**src/rtl/multi_mode_ff_bank.sv**
```systemverilog
// Bank of WIDTH flip-flops that act together as SR, JK, D or T storage,
// with invalid-SR detection, a sticky error flag and a saturating error counter.
module multi_mode_ff_bank #(
    parameter int WIDTH = 4,
    parameter int CNT_W = 8
) (
    input  logic             Clk,
    input  logic             Rst,
    input  logic             En,
    input  logic [1:0]       Mode,
    input  logic [WIDTH-1:0] S,
    input  logic [WIDTH-1:0] R,
    input  logic             Clr_err,
    output logic [WIDTH-1:0] Q,
    output logic [WIDTH-1:0] Q_bar,
    output logic             Invalid,
    output logic             Err_sticky,
    output logic [CNT_W-1:0] Err_cnt
);

    localparam logic [1:0] MODE_SR = 2'b00;
    localparam logic [1:0] MODE_JK = 2'b01;
    localparam logic [1:0] MODE_D  = 2'b10;
    localparam logic [1:0] MODE_T  = 2'b11;

    localparam logic [CNT_W-1:0] CNT_MAX = {CNT_W{1'b1}};
    localparam logic [CNT_W-1:0] CNT_ONE = {{(CNT_W-1){1'b0}}, 1'b1};

    logic [WIDTH-1:0] q_q, q_d;
    logic             invalid_q, invalid_d;
    logic             sticky_q, sticky_d;
    logic [CNT_W-1:0] cnt_q, cnt_d;
    logic             event_w;

    assign event_w = En && (Mode == MODE_SR) && ((S & R) != '0);

    // S=R=1 falls into the hold term, so an invalid bit never disturbs its neighbours.
    always_comb begin
        q_d = q_q;
        if (En) begin
            case (Mode)
                MODE_SR: q_d = (S & ~R) | (q_q & (S | ~R));
                MODE_JK: q_d = (S & ~q_q) | (~R & q_q);
                MODE_D:  q_d = S;
                MODE_T:  q_d = q_q ^ S;
                default: q_d = q_q;
            endcase
        end
    end

    // A clear that coincides with an event keeps that event counted.
    always_comb begin
        invalid_d = event_w;
        sticky_d  = sticky_q | event_w;
        cnt_d     = cnt_q;
        if (Clr_err) begin
            sticky_d = event_w;
            cnt_d    = event_w ? CNT_ONE : '0;
        end else if (event_w && (cnt_q != CNT_MAX)) begin
            cnt_d = cnt_q + CNT_ONE;
        end
    end

    always_ff @(posedge Clk) begin
        if (Rst) begin
            q_q       <= '0;
            invalid_q <= 1'b0;
            sticky_q  <= 1'b0;
            cnt_q     <= '0;
        end else begin
            q_q       <= q_d;
            invalid_q <= invalid_d;
            sticky_q  <= sticky_d;
            cnt_q     <= cnt_d;
        end
    end

    assign Q          = q_q;
    assign Q_bar      = ~q_q;
    assign Invalid    = invalid_q;
    assign Err_sticky = sticky_q;
    assign Err_cnt    = cnt_q;

endmodule

```
**config.mk**
```make
export PLATFORM = ihp-sg13g2
export DESIGN_NAME = multi_mode_ff_bank
export DESIGN_NICKNAME = d
export VERILOG_FILES = /design/src/rtl/multi_mode_ff_bank.sv
export SDC_FILE = /design/constraint.sdc
export NUM_CORES = 1
export LEC_CHECK = 0
export ABC_AREA = 1
export BUFFER_PORTS_ARGS = -buffer_cell sg13g2_buf_2
export CORE_AREA = 20 20 83 86
export DETAILED_ROUTE_END_ITERATION = 12
export DIE_AREA = 0 0 103 106
export PLACE_DENSITY_LB_ADDON = 0.05
export SLEW_MARGIN = 20
export SYNTH_ARGS = -nofsm -noshare
export SYNTH_HDL_FRONTEND = slang
export SYNTH_SLANG_ARGS = --single-unit
```
**constraint.sdc**
```tcl
create_clock -name Clk -period 0.9 [get_ports Clk]
set_input_delay 0.135 -clock Clk [delete_from_list [all_inputs] [get_ports Clk]]
set_output_delay 0.135 -clock Clk [all_outputs]
set_load 0.02 [all_outputs]
```
==> results.md, run 1 <==
* Slew HR at 0.9398
* Placement row count at 16
* Count of cells along the worst register-to-register path at 7
* Count of pins on the block boundary at 32
* Maximum number of pins on one net before global-route repair at 9
* Mean post-synth cell area at 13.43 um^2
* Max-fanout violation count at 0
* Number of port buffers at 31
* Length of routed Metal4 wiring at 68 um
* Sort of element at the end of the critical path: flip-flop
* Crit path kind: flip-flop to flip-flop
* Proportion of synthesized chip area in sequential cells at 0.4644
* Number of nets in the layout at 204
* Average wire per standard cell at 18.33 um
* Detail Route Antenna Nets at 0
* Number of cells on the worst hold path at 2
* Netlist cell types at 18
* Routability cong. at 0.4874
* Vias in the first global route at 928
* Layout Skew at 0.1734 ps
* Clock buffer count from CTS at 3
* Number of max-cap violations at 0
* Total number of vias at 903
* Fill cells at 227
* First-pass DRT Iterations at 4
* Post-route setup TNS at -1003 ps
* Mapped Area at 0.001477 mm^2
* Number of well-tap cells placed at 0
* Clock Pin Slew Worst Setup and Hold Paths at 90 ps
* Crit path arrival time at 1120 ps
* Hold Crit Class: input pin to flip-flop
* Wire length of the first global-routing pass at 5.479 mm
* Clock root buffer master: buf_2
* Required time at the endpoint of the critical path at 970 ps
* Highest Clock Rate at 953.0 MHz
* Violated checks: setup timing
* Proportion of netlist area held by the largest area contributor at 0.4644
* Yosys synthesis warning count at 1
* Fraction of final layout cells with drive strength greater than 1 at 0.2910
* Synthesis-stage register bit count at 14
* HPWL after detailed placement at 2.677 mm
* Per-cell via count in the routed design at 4.778
* Sort of element at the start of the critical path: flip-flop
* CTS tree: built
* Total global routing track utilization at 0.04576
* Initial antenna violation count at 0
* Number of design rule violations left after detail routing at 0
* Finish-stage setup viols at 8
* Total Metal3 wirelength after detailed routing at 1.456 mm
* Number of clock sinks seen by CTS at 14
* Power density relative to cell area at 569.1 mW/mm^2
* Cell types with the largest area share after synthesis: dfrbpq_1 46%, inv_1 9.6%, nand2_1 7.4%, a21oi_1 7.4%, nand3_1 6.8%
* Area of the placeable core at 0.003774 mm^2
* Period utilization at 1.166
* Starting density of the core at 0.3913
* Count of inserted antenna diode cells at 0
* Cell taking the most area after synthesis: dfrbpq_1
* Cells along the critical path: nand3_1 -> nor3_2 -> nand4_1 -> nand2_2 -> nand2_2 -> nand2_1 -> a21oi_1
* Gate count after technology mapping at 110
* CTS H-Tree Depth at 1
* Final global-route overflow total at 0
* Setup slack, reg-to-reg at -150 ps
* Number of max-slew violations in the final report at 0
* Most instantiated library cell after synthesis: inv_1
* Startpoint of the most critical hold path: Rst
* Crit Reg-Reg Startpoint: Err_cnt[2]$_SDFFE_PP0P_
* Area growth from synthesis to layout at 45.70%
* Final count of hold timing violations at 0
* Die extent in y at 106 um
* Least-Margin Pin Slew at 151.0 ps
* Number of violations reported at the end of detailed-routing iteration 0 at 51
* Hold-critical path endpoint: Q[3]$_SDFFE_PP0P_
* Total wire length at 3.464 mm
* Pre-CTS WS at -114.3 ps
* Sum of routed wire segments on Metal2 at 1.938 mm
* Critical Path Max Stage Delay at 210 ps
* Area enclosed by the die boundary at 0.01092 mm^2
* Largest fanout on the critical path at 7
* CP max-delay cell: dfrbpq_2
* Bufs on Longest Clock Path at 2
* Most frequent cells after synthesis: 26 x inv_1, 15 x nand2_1, 14 x dfrbpq_1
* Maximum vdd drop at 6.787 mV
* Clock latency of the later-clocked register in the worst-skew pair at 180 ps
* Lkg Pwr at 108.1 nW
* Most instantiated flip-flop cell in the synthesis netlist: dfrbpq_1
* Status: finished, violations left
* Post-route minimum period at 1049 ps
* RSZ-0062 raised after global routing: yes
* Final setup slack of the worst path at -149.4 ps
* Reg-to-reg endpoint: Err_cnt[6]$_SDFFE_PP0P_
* Dominant cell type by count on the critical path: nand2_2
* Width of the die at 103 um
[metrics by stage]
step	hold WS [ps]	power [mW]	std cells	area (um^2)	util
after floorplan	190.8	0.9464	123	1577	-
after global placement	299.5	1.024	178	2034	0.5389
after detailed placement	303.4	1.026	178	2034	0.5389
after CTS	112.8	1.234	188	2143	0.5678
after global routing	105.8	1.280	189	2152	0.5702
final	121.0	1.225	189	2152	0.5702
[cell type report]
| class | count | area [um^2] | share of cell area |
|---|---|---|---|
| Clock buffer | 4 | 34.47 | 0.01602 |
| Inverter | 27 | 148.8 | 0.06914 |
| Multi-Input combinational cell | 68 | 664.1 | 0.3086 |
| Sequential cell | 14 | 691.3 | 0.3212 |
| Tie cell | 14 | 101.6 | 0.04722 |
| Timing Repair Buffer | 62 | 511.7 | 0.2378 |
[critical path, delay by kind of cell (launching register included)]
family | cells | cell delay (ps)
flip-flops | 1 | 210
AO/OA/AOI/OAI | 1 | 60
AND/OR/NAND/NOR | 6 | 680
[cells by family after synthesis]
group	after synthesis	synth area share
other cells	1	0.004914
compound gates	27	0.1830
flops	14	0.4644
buf+inv	27	0.1007
simple gates	41	0.2469
[sequential cells by signal (all words and copies together), names as in the netlist]
| signal | count |
|---|---|
| Err_sticky | 1 |
| Err_cnt | 8 |
| Invalid | 1 |
| Q | 4 |
[how the worst max path moves through the flow]
stage                            start                      end  slack (ps)  cells after the start
6_report       Err_cnt[2]$_SDFFE_PP0P_  Err_cnt[6]$_SDFFE_PP0P_        -150                      7
5_1_grt        Err_cnt[2]$_SDFFE_PP0P_  Err_cnt[6]$_SDFFE_PP0P_        -240                      7
4_1_cts        Err_cnt[2]$_SDFFE_PP0P_  Err_cnt[5]$_SDFFE_PP0P_        -120                      7
3_5_place_dp   Err_cnt[0]$_SDFFE_PP0P_  Err_cnt[4]$_SDFFE_PP0P_        -110                      7
3_3_place_gp   Err_cnt[0]$_SDFFE_PP0P_  Err_cnt[4]$_SDFFE_PP0P_         -50                      7
2_1_floorplan  Err_cnt[0]$_SDFFE_PP0P_  Err_cnt[3]$_SDFFE_PP0P_        -170                      7
[cells in the final DEF, fill, tap and decap left out, drive strengths merged]
| cell type | instances |
|---|---|
| o21ai | 10 |
| nor2b | 1 |
| a21o | 1 |
| a221oi | 4 |
| nand3 | 11 |
| buf | 66 |
| a21oi | 12 |
| nand2b | 2 |
| dfrbpq | 14 |
| inv | 27 |
| nand4 | 1 |
| tiehi | 14 |
| nand2 | 18 |
| nor3 | 2 |
| nor2 | 6 |
[per-layer routing]
layer,GRT usage,vias to the layer above,share of wire
Metal5,0,-,0
Metal1,-,512,-
Metal2,0.1200,371,0.56
Metal4,0,0,0.020
Metal3,0.07044,20,0.42
[repair_timing]
action                                  CTS  global route
endpoints found under the setup margin    8             8
hold buffers                              0             0
setup buffers                             6             2
pin swaps                                 7             2
resized for setup                         8             1
endpoints found under the hold margin     0             0
gates cloned                              0             0
[where the power goes]
group          switching, mW  internal (mW)
Combinational         0.0906         0.0623
Clock                  0.138         0.0800
Sequential           0.00537          0.848
Total                  0.234          0.990
No activity file was read; power rests on OpenSTA's default activity.
==> inputs of run 2 (changes only) <==
--- a/config.mk
+++ b/config.mk
@@ -7,9 +7,10 @@
 export LEC_CHECK = 0
 export ABC_AREA = 1
 export BUFFER_PORTS_ARGS = -buffer_cell sg13g2_buf_2
-export CORE_AREA = 20 20 83 86
+export CELL_PAD_IN_SITES_DETAIL_PLACEMENT = 1
+export CELL_PAD_IN_SITES_GLOBAL_PLACEMENT = 2
+export CORE_UTILIZATION = 26
 export DETAILED_ROUTE_END_ITERATION = 12
-export DIE_AREA = 0 0 103 106
 export PLACE_DENSITY_LB_ADDON = 0.05
 export SLEW_MARGIN = 20
 export SYNTH_ARGS = -nofsm -noshare
==> constraint.sdc (replaced) <==
create_clock -name Clk -period 0.85 [get_ports Clk]
set_input_delay 0.1275 -clock Clk [delete_from_list [all_inputs] [get_ports Clk]]
set_output_delay 0.1275 -clock Clk [all_outputs]
set_load 0.02 [all_outputs]
==> run 2 against run 1 <==
The flow still finishes with violations (setup timing). Die area rose by 12%. Sequential cell count did not move. Clock power rose by 33%. Maximum frequency rose by 6.0%. Largest cell class unchanged. Routed wire length rose by 10%. Clock skew rose by 8.3 ps. Global-route usage rose by 0.082 points. Cell count rose by 3.2%.
==> results.md, run 2 (synthesis results as in run 1) <==
* Number of max-slew violations in the final report at 0 (unchanged)
* Number of hold buffers added after cts at 0 (unchanged)
* Cells along the critical path: nand3_1 -> nor3_2 -> nand4_1 -> nand2_2 -> buf_1 -> nand3_1 -> nand2b_1 (was nand3_1 -> nor3_2 -> nand4_1 -> nand2_2 -> nand2_2 -> nand2_1 -> a21oi_1)
* Largest fanout on the critical path at 7 (unchanged)
* Count of pins on the block boundary at 32 (unchanged)
* PnR Total Power at 1.374 mW (was 1.225 mW)
* Area growth from synthesis to layout at 50.49% (was 45.70%)
* HPWL after detailed placement at 3.129 mm (was 2.677 mm)
* Critical Path Max Stage Delay at 190 ps (was 210 ps)
* Least-Margin Pin Slew at 132.2 ps (was 151.0 ps)
* CP delay by family, top: simple AND/OR/NAND/NOR gates (unchanged)
* Placed cell count at 184 (was 178)
* Max-fanout violation count at 0 (unchanged)
* First-pass DRT Iterations at 4 (unchanged)
* Share of total power in sequential cells at 0.665 (was 0.697)
* Layout Skew at 8.506 ps (was 0.1734 ps)
* Per-cell via count in the routed design at 4.656 (was 4.778)
* Final count of hold timing violations at 0 (unchanged)
* Clock root buffer master: buf_4 (was buf_2)
* Crit path arrival time at 1050 ps (was 1120 ps)
* Total number of vias at 908 (was 903)
* Average wire per standard cell at 19.55 um (was 18.33 um)
* Sort of element at the end of the critical path: flip-flop (unchanged)
* Clock power frac at 0.211 (was 0.178)
* Area enclosed by the die boundary at 0.01218 mm^2 (was 0.01092 mm^2)
* Most common cell after layout, fill and taps aside: buf_2 (unchanged)
* Commonest non-fill, non-tap cells in the layout: 35 x buf_2, 33 x buf_1, 24 x inv_1 (was 37 x buf_2, 29 x buf_1, 26 x inv_1)
* Highest Clock Rate at 1011 MHz (was 953.0 MHz)
* Number of nets in the layout at 210 (was 204)
* Number of clock sinks seen by CTS at 14 (unchanged)
* RSZ-0062 raised after global routing: yes (unchanged)
* CTS H-Tree Depth at 1 (unchanged)
* Post-Layout Cell Count at 195 (was 189)
* Number of max-cap violations at 0 (unchanged)
* Post-route minimum period at 989.5 ps (was 1049 ps)
* Clock buffer count from CTS at 3 (unchanged)
* Crit path kind: flip-flop to flip-flop (unchanged)
* Number of buffers and inverters on the critical path at 1 (was 0)
* Power density relative to cell area at 618.1 mW/mm^2 (was 569.1 mW/mm^2)
* Internal power contribution at 1.121 mW (was 990.3 uW)
* Initial antenna violation count at 0 (unchanged)
* Slew HR at 0.9473 (was 0.9398)
* Number of violations reported at the end of detailed-routing iteration 0 at 12 (was 51)
* Number of design rule violations left after detail routing at 0 (unchanged)
* Switching component of the power at 252.4 uW (was 234.3 uW)
* Hold Crit Class: input pin to flip-flop (unchanged)
* Vias in the first global route at 1,038 (was 928)
* Area of the placeable core at 0.005378 mm^2 (was 0.003774 mm^2)
* Number of port buffers at 31 (unchanged)
* Placement row count at 19 (was 16)
* Wire length of the first global-routing pass at 6.336 mm (was 5.479 mm)
* Violated checks: setup timing (unchanged)
* Final global-route overflow total at 0 (unchanged)
* Die extent in y at 110.4 um (was 106 um)
* Bufs on Longest Clock Path at 2 (unchanged)
* Fraction of power spent switching nets at 0.1838 (was 0.1913)
* CP max-delay cell: dfrbpq_2 (unchanged)
* Starting density of the core at 0.2746 (was 0.3913)
* Count of inserted antenna diode cells at 0 (unchanged)
* Max FFs per register at 8 (unchanged)
* Final setup slack of the worst path at -139.5 ps (was -149.4 ps)
* Number of well-tap cells placed at 0 (unchanged)
* Dominant cell type by count on the critical path: nand3_1 (was nand2_2)
* Routability cong. at 0.4934 (was 0.4874)
* Width of the die at 110.4 um (was 103 um)
* Sort of element at the start of the critical path: flip-flop (unchanged)
* CTS tree: built (unchanged)
* Maximum number of pins on one net before global-route repair at 9 (unchanged)
* Total global routing track utilization at 0.04658 (was 0.04576)
* Status: finished, violations left (unchanged)
* Finish-stage setup viols at 8 (unchanged)
* Required time at the endpoint of the critical path at 910 ps (was 970 ps)
* Gate power share at 0.124 (was 0.125)
* Total wire length at 3.813 mm (was 3.464 mm)
* Detail Route Antenna Nets at 0 (unchanged)
* Lkg Pwr at 184.5 nW (was 108.1 nW)
* Clock latency of the later-clocked register in the worst-skew pair at 180 ps (about the same)
* Fraction of final layout cells with drive strength greater than 1 at 0.3026 (was 0.2910)
* Clock Pin Slew Worst Setup and Hold Paths at 50 ps (was 90 ps)
* Maximum vdd drop at 3.350 mV (was 6.787 mV)
* Period utilization at 1.164 (was 1.166)
[run 2: cell count changes in the layout (fill, tap and decap cells not counted), moves of 2 or more]
cell	delta
inv_2	+2
buf_4	+4
inv_1	-2
buf_2	-2
buf_1	+4
[run 2: area by class of cell]
cell class,count,area (um^2)
tie,14,101.6
multi-input combinational,68,662.3
fill,423,3155
inverter,27,152.4
sequential,14,691.3
timing repair buffer,68,564.3
clock buffer,4,50.80
[run 2: through the flow]
step                hold WS, ps  cell area, um^2  setup WS, ps  TNS (ps)    util
floorplan                 183.3             1577        -215.5     -1538       -
global route              186.9             2223        -231.0     -1645  0.4133
global placement          302.0             2083        -113.3    -902.4  0.3873
finish                    167.2             2223        -139.5    -953.8  0.4133
detailed placement        304.4             2083        -166.8     -1299  0.3873
CTS                       188.7             2183        -165.8     -1163  0.4059
[run 2: worst reg2reg max path: stages (launching register included)]
cell      delay (ps)
dfrbpq_2         190
nand3_1          110
nor3_2           100
nand4_1          140
nand2_2          110
buf_1             90
nand3_1           70
nand2b_1          50
[run 2: final timing paths]
| check | to | slack (ps) | depth (start not counted) | from |
|---|---|---|---|---|
| worst min register to register | Err_sticky$_SDFF_PP0_ | 310 | 1 | Err_sticky$_SDFF_PP0_ |
| worst max register to register | Err_cnt[0]$_SDFFE_PP0P_ | -140 | 7 | Err_cnt[2]$_SDFFE_PP0P_ |
| worst max-delay path | Err_cnt[0]$_SDFFE_PP0P_ | -140 | 7 | Err_cnt[2]$_SDFFE_PP0P_ |
| worst min-delay path | Invalid$_SDFF_PP0_ | 170 | 4 | Rst |
[run 2: power by group through the flow]
stage | logic, mW | clock network, mW | registers [mW]
6_report | 0.170 | 0.290 | 0.913
5_1_grt | 0.196 | 0.329 | 0.913
4_1_cts | 0.169 | 0.305 | 0.913
3_5_place_dp | 0.166 | 0 | 0.927
3_3_place_gp | 0.163 | 0 | 0.927
2_1_floorplan | 0.0656 | 0 | 0.936
[run 2: what timing repair did]
action	4_1_cts	5_1_grt
gates resized for setup	4	9
setup endpoints to repair	8	9
pin swaps	7	9
setup buffers	5	3
[run 2: layer usage]
layer	vias up	wire [um]	GRT usage
Metal1	526	-	-
Metal2	376	2106	0.1132
Metal3	6	1675	0.07749
Metal5	-	0	0
Metal4	0	30	0
